<file path="config.mk">
export PLATFORM = ihp-sg13g2
export DESIGN_NAME = ps2_keyboard_rx
export DESIGN_NICKNAME = d
export VERILOG_FILES = /design/src/rtl/ps2_pkg.sv /design/src/rtl/ps2_rx_fifo.sv /design/src/rtl/ps2_keyboard_rx.sv
export SDC_FILE = /design/constraint.sdc
export NUM_CORES = 1
export LEC_CHECK = 0
export ABC_AREA = 1
export CAP_MARGIN = 20
export CORE_MARGIN = 20
export CORE_UTILIZATION = 48
export CTS_BUF_LIST = sg13g2_buf_8
export DETAILED_ROUTE_END_ITERATION = 10
export DONT_BUFFER_PORTS = 1
export GPL_TIMING_DRIVEN = 0
export PLACE_DENSITY = 0.67
export SLEW_MARGIN = 25
export SYNTH_ARGS = -nofsm -noshare
export SYNTH_HDL_FRONTEND = slang
export SYNTH_HIERARCHICAL = 1
export SYNTH_SLANG_ARGS = --single-unit
</file>
<file path="constraint.sdc">
create_clock -name clk -period 3.3 [get_ports clk]
set_clock_uncertainty 0.1 [all_clocks]
set_input_delay 0.66 -clock clk [delete_from_list [all_inputs] [get_ports clk]]
set_output_delay 0.66 -clock clk [all_outputs]
set_load 0.02 [all_outputs]
</file>
<file path="src/rtl/ps2_pkg.sv">
// ps2_pkg: shared PS/2 frame constants and the scan-code type.
package ps2_pkg;
  localparam int FRAME_BITS = 11;
  localparam logic START_BIT = 1'b0;
  localparam logic STOP_BIT = 1'b1;
  typedef logic [7:0] scan_code_t;
endpackage

</file>
<file path="src/rtl/ps2_rx_fifo.sv">
// ps2_rx_fifo: circular scan-code FIFO (2**AW slots, AW-bit wrapping pointers) with sticky overflow.
module ps2_rx_fifo
  import ps2_pkg::*;
#(
  parameter int AW = 3
) (
  input  logic       clk,
  input  logic       rst,
  input  logic       i_push,
  input  logic       i_pop,
  input  scan_code_t i_data,
  output scan_code_t o_data,
  output logic       o_empty,
  output logic       o_full,
  output logic       o_overflow
);
  logic [AW-1:0] r_wr, r_rd;
  logic          r_ovf;
  scan_code_t    r_mem [2**AW];
  logic          w_wr_en, w_rd_en;
  assign o_empty = r_wr == r_rd;
  assign o_full = AW'(r_wr + 1'b1) == r_rd;
  assign w_wr_en = i_push & ~o_full;
  assign w_rd_en = i_pop & ~o_empty;
  assign o_data = o_empty ? '0 : r_mem[r_rd];
  assign o_overflow = r_ovf;
  always_ff @(posedge clk or posedge rst)
    if (rst) begin
      r_wr <= '0;
      r_rd <= '0;
      r_ovf <= 1'b0;
    end else begin
      if (w_wr_en) r_wr <= AW'(r_wr + 1'b1);
      if (w_rd_en) r_rd <= AW'(r_rd + 1'b1);
      if (i_push & o_full) r_ovf <= 1'b1;
    end
  always_ff @(posedge clk)
    if (w_wr_en) r_mem[r_wr] <= i_data;
endmodule

</file>
<file path="src/rtl/ps2_keyboard_rx.sv">
// ps2_keyboard_rx: PS/2 device-to-host frame receiver feeding a scan-code FIFO.
// Define PS2_PARITY_CHECK_EN to reject frames with bad odd parity.
module ps2_keyboard_rx
  import ps2_pkg::*;
#(
  parameter int FIFO_AW = 3,
  parameter int SYNC_STAGES = 3
) (
  input  logic       clk,
  input  logic       rst,
  input  logic       ps2_clk,
  input  logic       ps2_data,
  input  logic       nextdata_n,
  output logic [7:0] data,
  output logic       ready,
  output logic       overflow
);
  logic [SYNC_STAGES-1:0] r_clk_sync, r_data_sync;
  logic [FRAME_BITS-1:0]  r_shift;
  logic [3:0]             r_cnt;
  logic                   r_push;
  scan_code_t             r_byte;
  logic                   w_fall, w_last, w_ok, w_empty, w_full;
  logic [FRAME_BITS-1:0]  w_frame;
  always_ff @(posedge clk or posedge rst)
    if (rst) begin
      r_clk_sync <= '1;
      r_data_sync <= '1;
    end else begin
      r_clk_sync <= {r_clk_sync[SYNC_STAGES-2:0], ps2_clk};
      r_data_sync <= {r_data_sync[SYNC_STAGES-2:0], ps2_data};
    end
  assign w_fall = r_clk_sync[SYNC_STAGES-1] & ~r_clk_sync[SYNC_STAGES-2];
  assign w_frame = {r_data_sync[SYNC_STAGES-1], r_shift[FRAME_BITS-1:1]};
  assign w_last = r_cnt == 4'(FRAME_BITS - 1);
`ifdef PS2_PARITY_CHECK_EN
  assign w_ok = w_frame[0] == START_BIT && w_frame[10] == STOP_BIT && ^w_frame[9:1];
`else
  assign w_ok = w_frame[0] == START_BIT && w_frame[10] == STOP_BIT;
`endif
  // The accepted byte is registered so the FIFO write lands one cycle after the final strobe.
  always_ff @(posedge clk or posedge rst)
    if (rst) begin
      r_shift <= '0;
      r_cnt <= '0;
      r_push <= 1'b0;
      r_byte <= '0;
    end else begin
      r_push <= w_fall & w_last & w_ok;
      if (w_fall) begin
        r_shift <= w_frame;
        r_cnt <= w_last ? 4'd0 : r_cnt + 4'd1;
        r_byte <= w_frame[8:1];
      end
    end
  ps2_rx_fifo #(.AW(FIFO_AW)) u_fifo (
    .clk       (clk),
    .rst       (rst),
    .i_push    (r_push),
    .i_pop     (~nextdata_n),
    .i_data    (r_byte),
    .o_data    (data),
    .o_empty   (w_empty),
    .o_full    (w_full),
    .o_overflow(overflow)
  );
  assign ready = ~w_empty;
endmodule

</file>
==> results_dict.tcl, run 1 <==
set metrics [dict create \
    floorplan.die_area_um2 28780 \
    clock_sinks 92 \
    drt.antenna.violating_nets 0 \
    postSynthCellCount 503 \
    cts_resized 0 \
    metal4_wirelength_um 832 \
    design.portCount 15 \
    clock_tree_from_tritoncts "built" \
    rsz0062_at_grt "no" \
    end_kind "primary output" \
    clkTransAtPathRegs_ns 0.03 \
    area.growth.synth_to_final_pct 14.14 \
    layout.nets 626 \
    floorplan.die.height_um 169.7 \
    detailedPlacementHpwl_um 12190 \
    max_slew.worst_pin.slew_ns 0.2910 \
    dpl-instance-area_um2 8787 \
    yosysSeqAreaShare 0.5586 \
    htree_levels 4 \
    total_leakage_power_nw 471.1 \
    grt_most_used_layer "Metal2" \
    insertedDiodeCount 0 \
    clockBufferDepth 2 \
    cts_setup_buffers 0 \
    grt_first_pass_wirelength_um 24910 \
    stdcell_area_um2 9210 \
    metal2_usage 0.1979 \
    slew_headroom 0.8839 \
    fanout_violations 1 \
    design.core.area_um2 16110 \
    detail_route.first_pass.iterations 4 \
    gpl.final_weighted_congestion 0.4711 \
    yosys.area.top_type_share 0.5586 \
    insertion_delay_ns 0.23 \
    holdCritPathClass "register to register" \
    vias 3684 \
    ir_drop_mv 6.326 \
    cell_internal_pwr_w 0.002242 \
    total_negative_slack_for_setup_checks_ns 0 \
    path_common_cell "sg13g2_buf_1" \
    timing.fmax_mhz 387.3 \
    critical-path-max-stage-delay_ns 0.28 \
    power_per_cell_area_nw_per_um2 334.7 \
    postSynthRegisterBits 92 \
    cp.required_ns 2.54 \
    synth_area_leaders "sg13g2_dfrbpq_1, sg13g2_nand2_1, sg13g2_nand3_1, sg13g2_nand2b_1, sg13g2_o21ai_1" \
    route.detailed.drc 0 \
    status "finished with violations" \
    routedLengthmetal2_um 7843 \
    vias_per_cell 5.913 \
    net-switching-power_w 0.0008400 \
    io_buffer_count 0 \
    synth.distinct_cells 30 \
    placementRows 33 \
    seq_power_share 0.553 \
    ys_dominant_reg_cell "sg13g2_dfrbpq_1" \
    global_route.usage.metal3 0.1254 \
    slowest_stage "sg13g2_nor2_1" \
    detailedRoute.firstIterationViolations 231 \
    initial_core_util 0.5010 \
    timing_hold_violations_final 0 \
    setup_viol_count_final 0 \
    final_critical_path_setup_slack_ns 0.7181 \
    failed_checks "fanout limit" \
    route.final.wire_length_um 15900 \
    post_layout_min_period_ns 2.582 \
    mappedNetlistArea_um2 8069 \
    timing.final.crit_share 0.7824 \
    post-synth-top-count-cell "sg13g2_nand2_1" \
    clockPowerShare 0.213 \
    numCtsBuffers 17 \
    grt_pass1_vias 3686 \
    critPathArrivalTime_ns 1.82 \
    critPathLaunchType "register" \
    post-place-ws_ns 1.005 \
    tap_cells 0 \
    grt.metal4_usage 0 \
    grt_remaining_overflow 0 \
    crit_path_cell_trace "buf_1 > buf_1 > nor2_1 > buf_1 > buf_1 > a22oi_1 > nand3_1 > and3_1" \
    routed_wire_length_per_instance_um 25.52 \
    maximum_number_of_pins_on_one_net_before_global_route_repair 17 \
    timing_max_transition_violations_final 0 \
    synth_largest_area_cell "sg13g2_dfrbpq_1" \
    antenna_found_initial 0 \
    ctsRootBufferMaster "sg13g2_buf_8" \
    critical_path.max_fanout 8 \
    num-fill-cells 873 \
    global_router_s_overall_resource_usage 0.07870 \
    floorplan.die.width_um 169.7 \
    holdBufCountCts 0 \
    power_frac_comb 0.234 \
    switching_share 0.2725 \
    max-cap-violations 0 \
    setup.worst_path.class "register to primary output" \
    metal3_wirelength_um 7223 \
    yosysWarningCount 4 \
    post_synth_top_cells "sg13g2_nand2_1, sg13g2_dfrbpq_1, sg13g2_nand3_1" \
    final_layout_size_suffix_gt1_frac 0.06742 \
    avgSynthCellArea_um2 16.04 \
]
-- metrics by stage --
| step | instances | hold slack (ns) | power [W] | utilization |
|---|---|---|---|---|
| after floorplan | 566 | 0.08358 | 0.002166 | - |
| after global placement | 566 | 0.08542 | 0.002365 | 0.5293 |
| after CTS | 623 | 0.09888 | 0.003093 | 0.5718 |
| after global routing | 623 | 0.1020 | 0.003215 | 0.5718 |
| after detailed placement | 602 | 0.08734 | 0.002435 | 0.5456 |
| final | 623 | 0.09533 | 0.003082 | 0.5718 |
-- cell usage in the layout (no fill, tap or decap), drive strengths merged, types with 13 or more instances in the layout --
cell type and n:
buf 77, dfrbpq 92, inv 37, nand2 153, nand2b 33, nand3 72, nand4 16, nor2 13
o21ai 20, tiehi 64
-- power by group through the flow --
| stage | combinational [W] | sequential [W] | clock (W) |
|---|---|---|---|
| finish | 0.000722 | 0.00170 | 0.000656 |
| global route | 0.000797 | 0.00171 | 0.000706 |
| CTS | 0.000718 | 0.00170 | 0.000670 |
| detailed placement | 0.000716 | 0.00172 | 0 |
| global placement | 0.000597 | 0.00177 | 0 |
| floorplan | 0.000450 | 0.00172 | 0 |
-- cell type report --
cell class | instances | area (um2) | area share
timing repair buffer | 36 | 261.3 | 0.02837
tie | 64 | 464.5 | 0.05043
sequential | 92 | 4507 | 0.4894
clock buffer | 17 | 401.0 | 0.04354
clock inverter | 4 | 21.77 | 0.002364
buffer | 24 | 243.1 | 0.02640
inverter | 33 | 188.7 | 0.02049
multi-input combinational | 353 | 3123 | 0.3390
-- worst max-delay path: cells and delay by family (launching register included) --
kind / cells / cell delay [ns]
AOI/OAI and AO/OA: 1 / 0.17
buffers and inverters: 4 / 0.66
DFF: 1 / 0.21
and+or+nand+nor: 3 / 0.56
-- path summary, 6_finish.rpt --
check | start | endpoint | slack, ns | cells past startpoint
max | u_fifo/r_rd[0]$_DFFE_PP0P_ | data[2] | 0.72 | 8
min | r_data_sync[0]$_DFF_PP1_ | r_data_sync[1]$_DFF_PP1_ | 0.1 | 0
max reg2reg | u_fifo/r_rd[1]$_DFFE_PP0P_ | u_fifo/r_mem[5][7]$_DFFE_PP_ | 1.20 | 16
min reg2reg | r_data_sync[0]$_DFF_PP1_ | r_data_sync[1]$_DFF_PP1_ | 0.1 | 0
max in group asynchronous | rst | r_data_sync[2]$_DFF_PP1_ | 2.14 | 3
min in group asynchronous | rst | u_fifo/r_wr[0]$_DFFE_PP0P_ | 0.64 | 1
-- kinds of logic (layout without fill, tap and decap cells) --
group	after synthesis	in the layout	synth area share
and+or+nand+nor	300	300	0.3121
DFF	92	92	0.5586
buffers and inverters	57	114	0.05352
AOI/OAI and AO/OA	39	39	0.04628
xor gates and xnor gates	8	8	0.01439
muxes	6	6	0.01417
other	1	64	0.0008995
-- metal layers --
metal	up-vias	share of wire
Metal5	-	0
Metal4	0	0.052
Metal3	110	0.45
Metal2	1672	0.49
Metal1	1902	-
-- registers in the layout, summed over array words and instances, names as in the netlist --
| name | count |
|---|---|
| u_fifo/r_mem | 64 |
| r_data_sync | 3 |
| r_byte | 7 |
| r_cnt | 4 |
| r_push | 1 |
| r_shift | 3 |
| u_fifo/r_rd | 3 |
| u_fifo/o_overflow | 1 |
| r_clk_sync | 3 |
| u_fifo/r_wr | 3 |
Note: power is estimated with default switching activity, not from simulation.
==> run 2, diff against run 1 <==
--- a/config.mk
+++ b/config.mk
@@ -13,7 +13,7 @@
 export DETAILED_ROUTE_END_ITERATION = 10
 export DONT_BUFFER_PORTS = 1
 export GPL_TIMING_DRIVEN = 0
-export PLACE_DENSITY = 0.67
+export PLACE_DENSITY = 0.69
 export SLEW_MARGIN = 25
 export SYNTH_ARGS = -nofsm -noshare
 export SYNTH_HDL_FRONTEND = slang
==> constraint.sdc (replaced) <==
create_clock -name clk -period 2.2 [get_ports clk]
set_clock_uncertainty 0.1 [all_clocks]
set_input_delay 0.44 -clock clk [delete_from_list [all_inputs] [get_ports clk]]
set_output_delay 0.44 -clock clk [all_outputs]
set_load 0.02 [all_outputs]
==> run 2 against run 1 <==
The run still ends with fanout limit unresolved. Sequential power increased by 51%. Global-route usage increased by 0.11 points. Final cell count increased by 0.64%. Via count increased by 0.71%. Non-clock buffer count increased by 4. Worst hold slack got worse by 0.0014 ns. Sequential share of layout area decreased by 0.22 points. Power increased by 52%. Core utilization increased by 0.26 points. Largest cell class unchanged. Highest routed layer unchanged.
==> results_dict.tcl, run 2 (synthesized netlist as in run 1, its figures left out) <==
set metrics [dict create \
    detail_route.first_pass.iterations 4 \
    final_core_util 0.5744 \
    vias 3710 \
    tap_cells 0 \
    ctsRootBufferMaster "sg13g2_buf_8" \
    antenna_found_initial 0 \
    rr_startpoint "u_fifo/r_rd[1]$_DFFE_PP0P_" \
    global_route.usage.metal3 0.1352 \
    whs_path_depth 0 \
    timing.fmax_mhz 476.8 \
    failed_checks "fanout limit" \
    floorplan.die.width_um 169.7 \
    rsz0062_at_grt "no" \
    metal2_usage 0.1876 \
    gpl.final_weighted_congestion 0.4654 \
    grt_first_pass_wirelength_um 25420 \
    mostFrequentLayoutCells "sg13g2_nand2_1, sg13g2_dfrbpq_1, sg13g2_nand3_1" \
    end_kind "primary output" \
    vias_per_cell 5.917 \
    clockBufferDepth 2 \
    clkTransAtPathRegs_ns 0.03 \
    placementRows 33 \
    max_slew.worst_pin.slew_ns 0.2989 \
    grt_remaining_overflow 0 \
    cp.required_ns 1.66 \
    holdCritPathClass "register to register" \
    timing.final.crit_share 0.9534 \
    hold-path-endpoint "r_data_sync[1]$_DFF_PP1_" \
    layout.nets 630 \
    detailedRoute.firstIterationViolations 199 \
    register_to_register_setup_slack_ns 0.23 \
    number_of_cells_traversed_by_the_worst_register_to_register_path 16 \
    final-instance-count-excl-fill 627 \
    initial_core_util 0.5010 \
    maximum_number_of_pins_on_one_net_before_global_route_repair 17 \
    clock_sinks 92 \
    insertedDiodeCount 0 \
    clock_tree_from_tritoncts "built" \
    global_router_s_overall_resource_usage 0.07984 \
    slew_headroom 0.8808 \
    drt.antenna.violating_nets 0 \
    setup_viol_count_final 0 \
    design.portCount 15 \
    grt_pass1_vias 3785 \
    grt.metal4_usage 0.002719 \
    ir_drop_mv 23.54 \
    dpl-instance-area_um2 8787 \
    total_negative_slack_for_setup_checks_ns 0 \
    most_frequent_standard_cell_in_the_layout_excluding_fill_and_tap_cells "sg13g2_nand2_1" \
    routed_wire_length_per_instance_um 26.17 \
    io_buffer_count 0 \
    insertion_delay_ns 0.23 \
    critPathLaunchType "register" \
    post_layout_min_period_ns 2.097 \
    rr_endpoint "u_fifo/r_mem[5][4]$_DFFE_PP_" \
    fanout_violations 1 \
    number_of_flip_flops_under_the_largest_register_name 64 \
    total_leakage_power_nw 471.6 \
    grt_most_used_layer "Metal2" \
    stdcell_area_um2 9252 \
    holdCritStartpoint "r_data_sync[0]$_DFF_PP1_" \
    htree_levels 4 \
    num-fill-cells 869 \
    route.detailed.drc 0 \
    route.final.wire_length_um 16410 \
    final_layout_size_suffix_gt1_frac 0.07656 \
    setup.worst_path.class "register to primary output" \
    registers.top_by_ff_count "u_fifo/r_mem" \
    timing_max_transition_violations_final 0 \
    floorplan.die_area_um2 28780 \
    top_regs "u_fifo/r_mem (64), r_byte (7), r_cnt (4)" \
    design.core.area_um2 16110 \
    max-cap-violations 0 \
    numCtsBuffers 17 \
    power_per_cell_area_nw_per_um2 506.0 \
    critPathArrivalTime_ns 1.56 \
    status "finished with violations" \
    timing_hold_violations_final 0 \
    area.growth.synth_to_final_pct 14.66 \
    detailedPlacementHpwl_um 12420 \
    placed_cells_incl_taps 602 \
    holdBufCountCts 0 \
    critical_path.max_fanout 8 \
    floorplan.die.height_um 169.7 \
]
## run 2: worst max-delay path by stage
stage / startpoint / end / slack (ns)
finish: u_fifo/r_rd[0]$_DFFE_PP0P_ / data[6] / 0.10
global placement: u_fifo/r_rd[0]$_DFFE_PP0P_ / data[2] / 0.22
global route: u_fifo/r_rd[0]$_DFFE_PP0P_ / data[2] / 0.02
CTS: u_fifo/r_rd[0]$_DFFE_PP0P_ / data[2] / 0.03
floorplan: u_fifo/r_rd[0]$_DFFE_PP0P_ / data[2] / 0.65
detailed placement: u_fifo/r_rd[1]$_DFFE_PP0P_ / u_fifo/r_mem[5][4]$_DFFE_PP_ / 0.07
## run 2: through the flow
step	worst slack [ns]	power [W]	hold WS (ns)
finish	0.1026	0.004682	0.09390
global route	0.02096	0.004867	0.1028
CTS	0.03183	0.004658	0.09559
detailed placement	0.07187	0.003668	0.08686
global placement	0.2224	0.003562	0.08456
floorplan	0.6514	0.003249	0.08358
## run 2: power by group
| group | internal, W | switching (W) | total (W) |
|---|---|---|---|
| Clock | 0.000568 | 0.000421 | 0.000990 |
| Combinational | 0.000355 | 0.000775 | 0.00113 |
| Sequential | 0.00246 | 0.000102 | 0.00256 |
## run 2: layout make-up
cell class,instances,area (um2),area share
clock inverter,4,21.77,0.002353
multi-input combinational,353,3126,0.3379
clock buffer,17,401.0,0.04334
tie,64,464.5,0.05021
timing repair buffer,40,299.4,0.03236
buffer,24,243.1,0.02628
inverter,33,188.7,0.02040
sequential,92,4507,0.4872
## run 2: worst max-delay path, cell delays in order, from the launching register on
cell and delay [ns]:
sg13g2_dfrbpq_1 0.25, sg13g2_inv_1 0.19, sg13g2_buf_1 0.17, sg13g2_buf_1 0.20, sg13g2_nand2b_1 0.08, sg13g2_nand3_1 0.16
sg13g2_nand3_1 0.08, sg13g2_and3_1 0.20
## run 2: routing by layer
layer,wire [um],vias up
Metal2,8003,1696
Metal1,-,1914
Metal4,619,0
Metal5,0,-
Metal3,7787,100
## run 2: repair_timing
action,in CTS,in global routing
setup buffers,0,4
endpoints found under the setup margin,6,22
resized for setup,3,3
pin swaps,0,1
==> run 3, diff against run 2 <==
--- a/config.mk
+++ b/config.mk
@@ -7,6 +7,7 @@
 export LEC_CHECK = 0
 export ABC_AREA = 1
 export CAP_MARGIN = 20
+export CORE_ASPECT_RATIO = 0.8
 export CORE_MARGIN = 20
 export CORE_UTILIZATION = 48
 export CTS_BUF_LIST = sg13g2_buf_8
==> run 3 against run 2 <==
The run still ends with fanout limit unresolved. Non-clock buffer count is the same. Clock-buffer cell count stayed put. Core utilization up 1.0 points. Power is 0.19% lower. Sequential power is essentially flat. Cell area hardly changed. Final cell count did not move. Critical path depth is 1 higher. Combinational power is essentially flat. Register-to-register slack hardly changed. Die area grew 0.23%. Largest cell class unchanged.
==> results_dict.tcl, run 3 (synthesized netlist as in run 1, its figures left out) <==
set metrics [dict create \
    registers.top_by_ff_count "u_fifo/r_mem" \
    fanout_violations 1 \
    drt.antenna.violating_nets 0 \
    floorplan.die.width_um 185.0 \
    placed_cells_incl_taps 602 \
    final_layout_size_suffix_gt1_frac 0.07815 \
    layout.nets 630 \
    final_core_util 0.5844 \
    floorplan.die.height_um 156.0 \
    register_to_register_setup_slack_ns 0.24 \
    numCtsBuffers 17 \
    max_slew.worst_pin.slew_ns 0.2986 \
    design.portCount 15 \
    ir_drop_mv 15.47 \
    grt_first_pass_wirelength_um 26080 \
    dpl-instance-area_um2 8787 \
    holdBufCountCts 0 \
    seq_area_um2 4507 \
    top_regs "u_fifo/r_mem (64), r_byte (7), r_cnt (4)" \
    mostFrequentLayoutCells "sg13g2_nand2_1, sg13g2_dfrbpq_1, sg13g2_nand3_1" \
    route.detailed.drc 0 \
    area.growth.synth_to_final_pct 14.71 \
    gpl.final_weighted_congestion 0.4761 \
    initial_core_util 0.5095 \
    timing.final.crit_share 0.9523 \
    failed_checks "fanout limit" \
    holdCritPathClass "register to register" \
    stdcell_area_um2 9255 \
    critPathLaunchType "register" \
    number_of_cells_traversed_by_the_worst_register_to_register_path 16 \
    design.core.area_um2 15840 \
    floorplan.die_area_um2 28850 \
    post_layout_min_period_ns 2.095 \
    htree_levels 4 \
    ctsRootBufferMaster "sg13g2_buf_8" \
    clock_tree_from_tritoncts "built" \
    route.final.wire_length_um 16720 \
    grt_remaining_overflow 0 \
    io_buffer_count 0 \
    grt_pass1_vias 3854 \
    antenna_found_initial 0 \
    clkTransAtPathRegs_ns 0.03 \
    rsz0062_at_grt "no" \
    report.power.total_w 0.004673 \
    timing.fmax_mhz 477.3 \
    total_negative_slack_for_setup_checks_ns 0 \
    hold-path-endpoint "r_data_sync[2]$_DFF_PP1_" \
    most_frequent_standard_cell_in_the_layout_excluding_fill_and_tap_cells "sg13g2_nand2_1" \
    holdCritStartpoint "r_data_sync[1]$_DFF_PP1_" \
    total_leakage_power_nw 451.1 \
    detailedRoute.firstIterationViolations 210 \
    final-instance-count-excl-fill 627 \
    vias 3824 \
    global_router_s_overall_resource_usage 0.08213 \
    routed_wire_length_per_instance_um 26.67 \
    setup.worst_path.class "register to primary output" \
    power_per_cell_area_nw_per_um2 504.9 \
    clockBufferDepth 2 \
    cp.required_ns 1.66 \
    slew_headroom 0.8809 \
    critical_path.max_fanout 8 \
    timing_max_transition_violations_final 0 \
    insertion_delay_ns 0.23 \
    number_of_flip_flops_under_the_largest_register_name 64 \
    timing_hold_violations_final 0 \
    multiInputGateArea_um2 3130 \
    vias_per_cell 6.099 \
    max-cap-violations 0 \
    tap_cells 0 \
    detail_route.first_pass.iterations 4 \
    setup_viol_count_final 0 \
    clock_sinks 92 \
    insertedDiodeCount 0 \
    placementRows 29 \
    critPathArrivalTime_ns 1.56 \
    end_kind "primary output" \
    num-fill-cells 860 \
    maximum_number_of_pins_on_one_net_before_global_route_repair 17 \
    detailedPlacementHpwl_um 12820 \
    rr_startpoint "u_fifo/r_rd[1]$_DFFE_PP0P_" \
    whs_path_depth 0 \
    status "finished with violations" \
    rr_endpoint "u_fifo/r_mem[7][6]$_DFFE_PP_" \
]
==> run 3: changes by cell type in the layout (fill, tap and decap cells not counted) <==
| cell | before | now |
|---|---|---|
| sg13g2_nor2_1 | 11 | 10 |
| sg13g2_nor2_2 | 2 | 3 |
==> run 3: how the worst max path moves through the flow <==
stage | slack [ns] | from | endpoint
6_report | 0.10 | u_fifo/r_rd[0]$_DFFE_PP0P_ | data[4]
5_1_grt | 0.02 | u_fifo/r_rd[0]$_DFFE_PP0P_ | data[3]
4_1_cts | 0.02 | u_fifo/r_rd[0]$_DFFE_PP0P_ | data[2]
3_5_place_dp | 0.14 | u_fifo/r_rd[1]$_DFFE_PP0P_ | u_fifo/r_mem[4][4]$_DFFE_PP_
3_3_place_gp | 0.34 | u_fifo/r_rd[0]$_DFFE_PP0P_ | data[2]
2_1_floorplan | 0.65 | u_fifo/r_rd[0]$_DFFE_PP0P_ | data[2]
==> run 3: report_power, final <==
group / internal [W] / switching (W)
clock: 0.000568 / 0.000412
sequential: 0.00246 / 0.000116
combinational: 0.000355 / 0.000761
total: 0.00338 / 0.00129
==> run 3: final cells by class <==
type,count,share of cell area
Sequential cell,92,0.4870
Multi-Input combinational cell,353,0.3382
Tie cell,64,0.05019
Clock buffer,17,0.04332
Timing Repair Buffer,40,0.03235
Buffer,24,0.02627
Inverter,33,0.02039
Clock inverter,4,0.002352
==> run 3: layer usage <==
layer,vias to the layer above,global-route usage,wire [um],share of wire
Metal1,1912,-,-,-
Metal2,1787,0.1942,7883,0.47
Metal3,120,0.1392,7928,0.47
Metal4,5,0.001420,880,0.053
Metal5,-,0,32,0.0019
==> run 3: repair_timing <==
item | CTS | global route
setup buffers | 0 | 4
gates resized for setup | 2 | 5
pin swaps | 0 | 1
endpoints found under the setup margin | 7 | 24
==> run 3: metrics by stage <==
stage | hold slack, ns | setup WS (ns)
after floorplan | 0.08358 | 0.6514
after global placement | 0.08490 | 0.3428
after detailed placement | 0.08449 | 0.1375
after CTS | 0.09134 | 0.02373
after global routing | 0.09539 | 0.01619
final | 0.09149 | 0.1049
==> run 3: critical path, cell delays in order, from the launching register on <==
cell and delay, ns:
sg13g2_dfrbpq_1 0.23, sg13g2_buf_1 0.13, sg13g2_buf_2 0.15, sg13g2_buf_1 0.17
sg13g2_buf_2 0.16, sg13g2_nand2b_1 0.08, sg13g2_nand3_1 0.09, sg13g2_nand3_1 0.14
sg13g2_and3_1 0.16
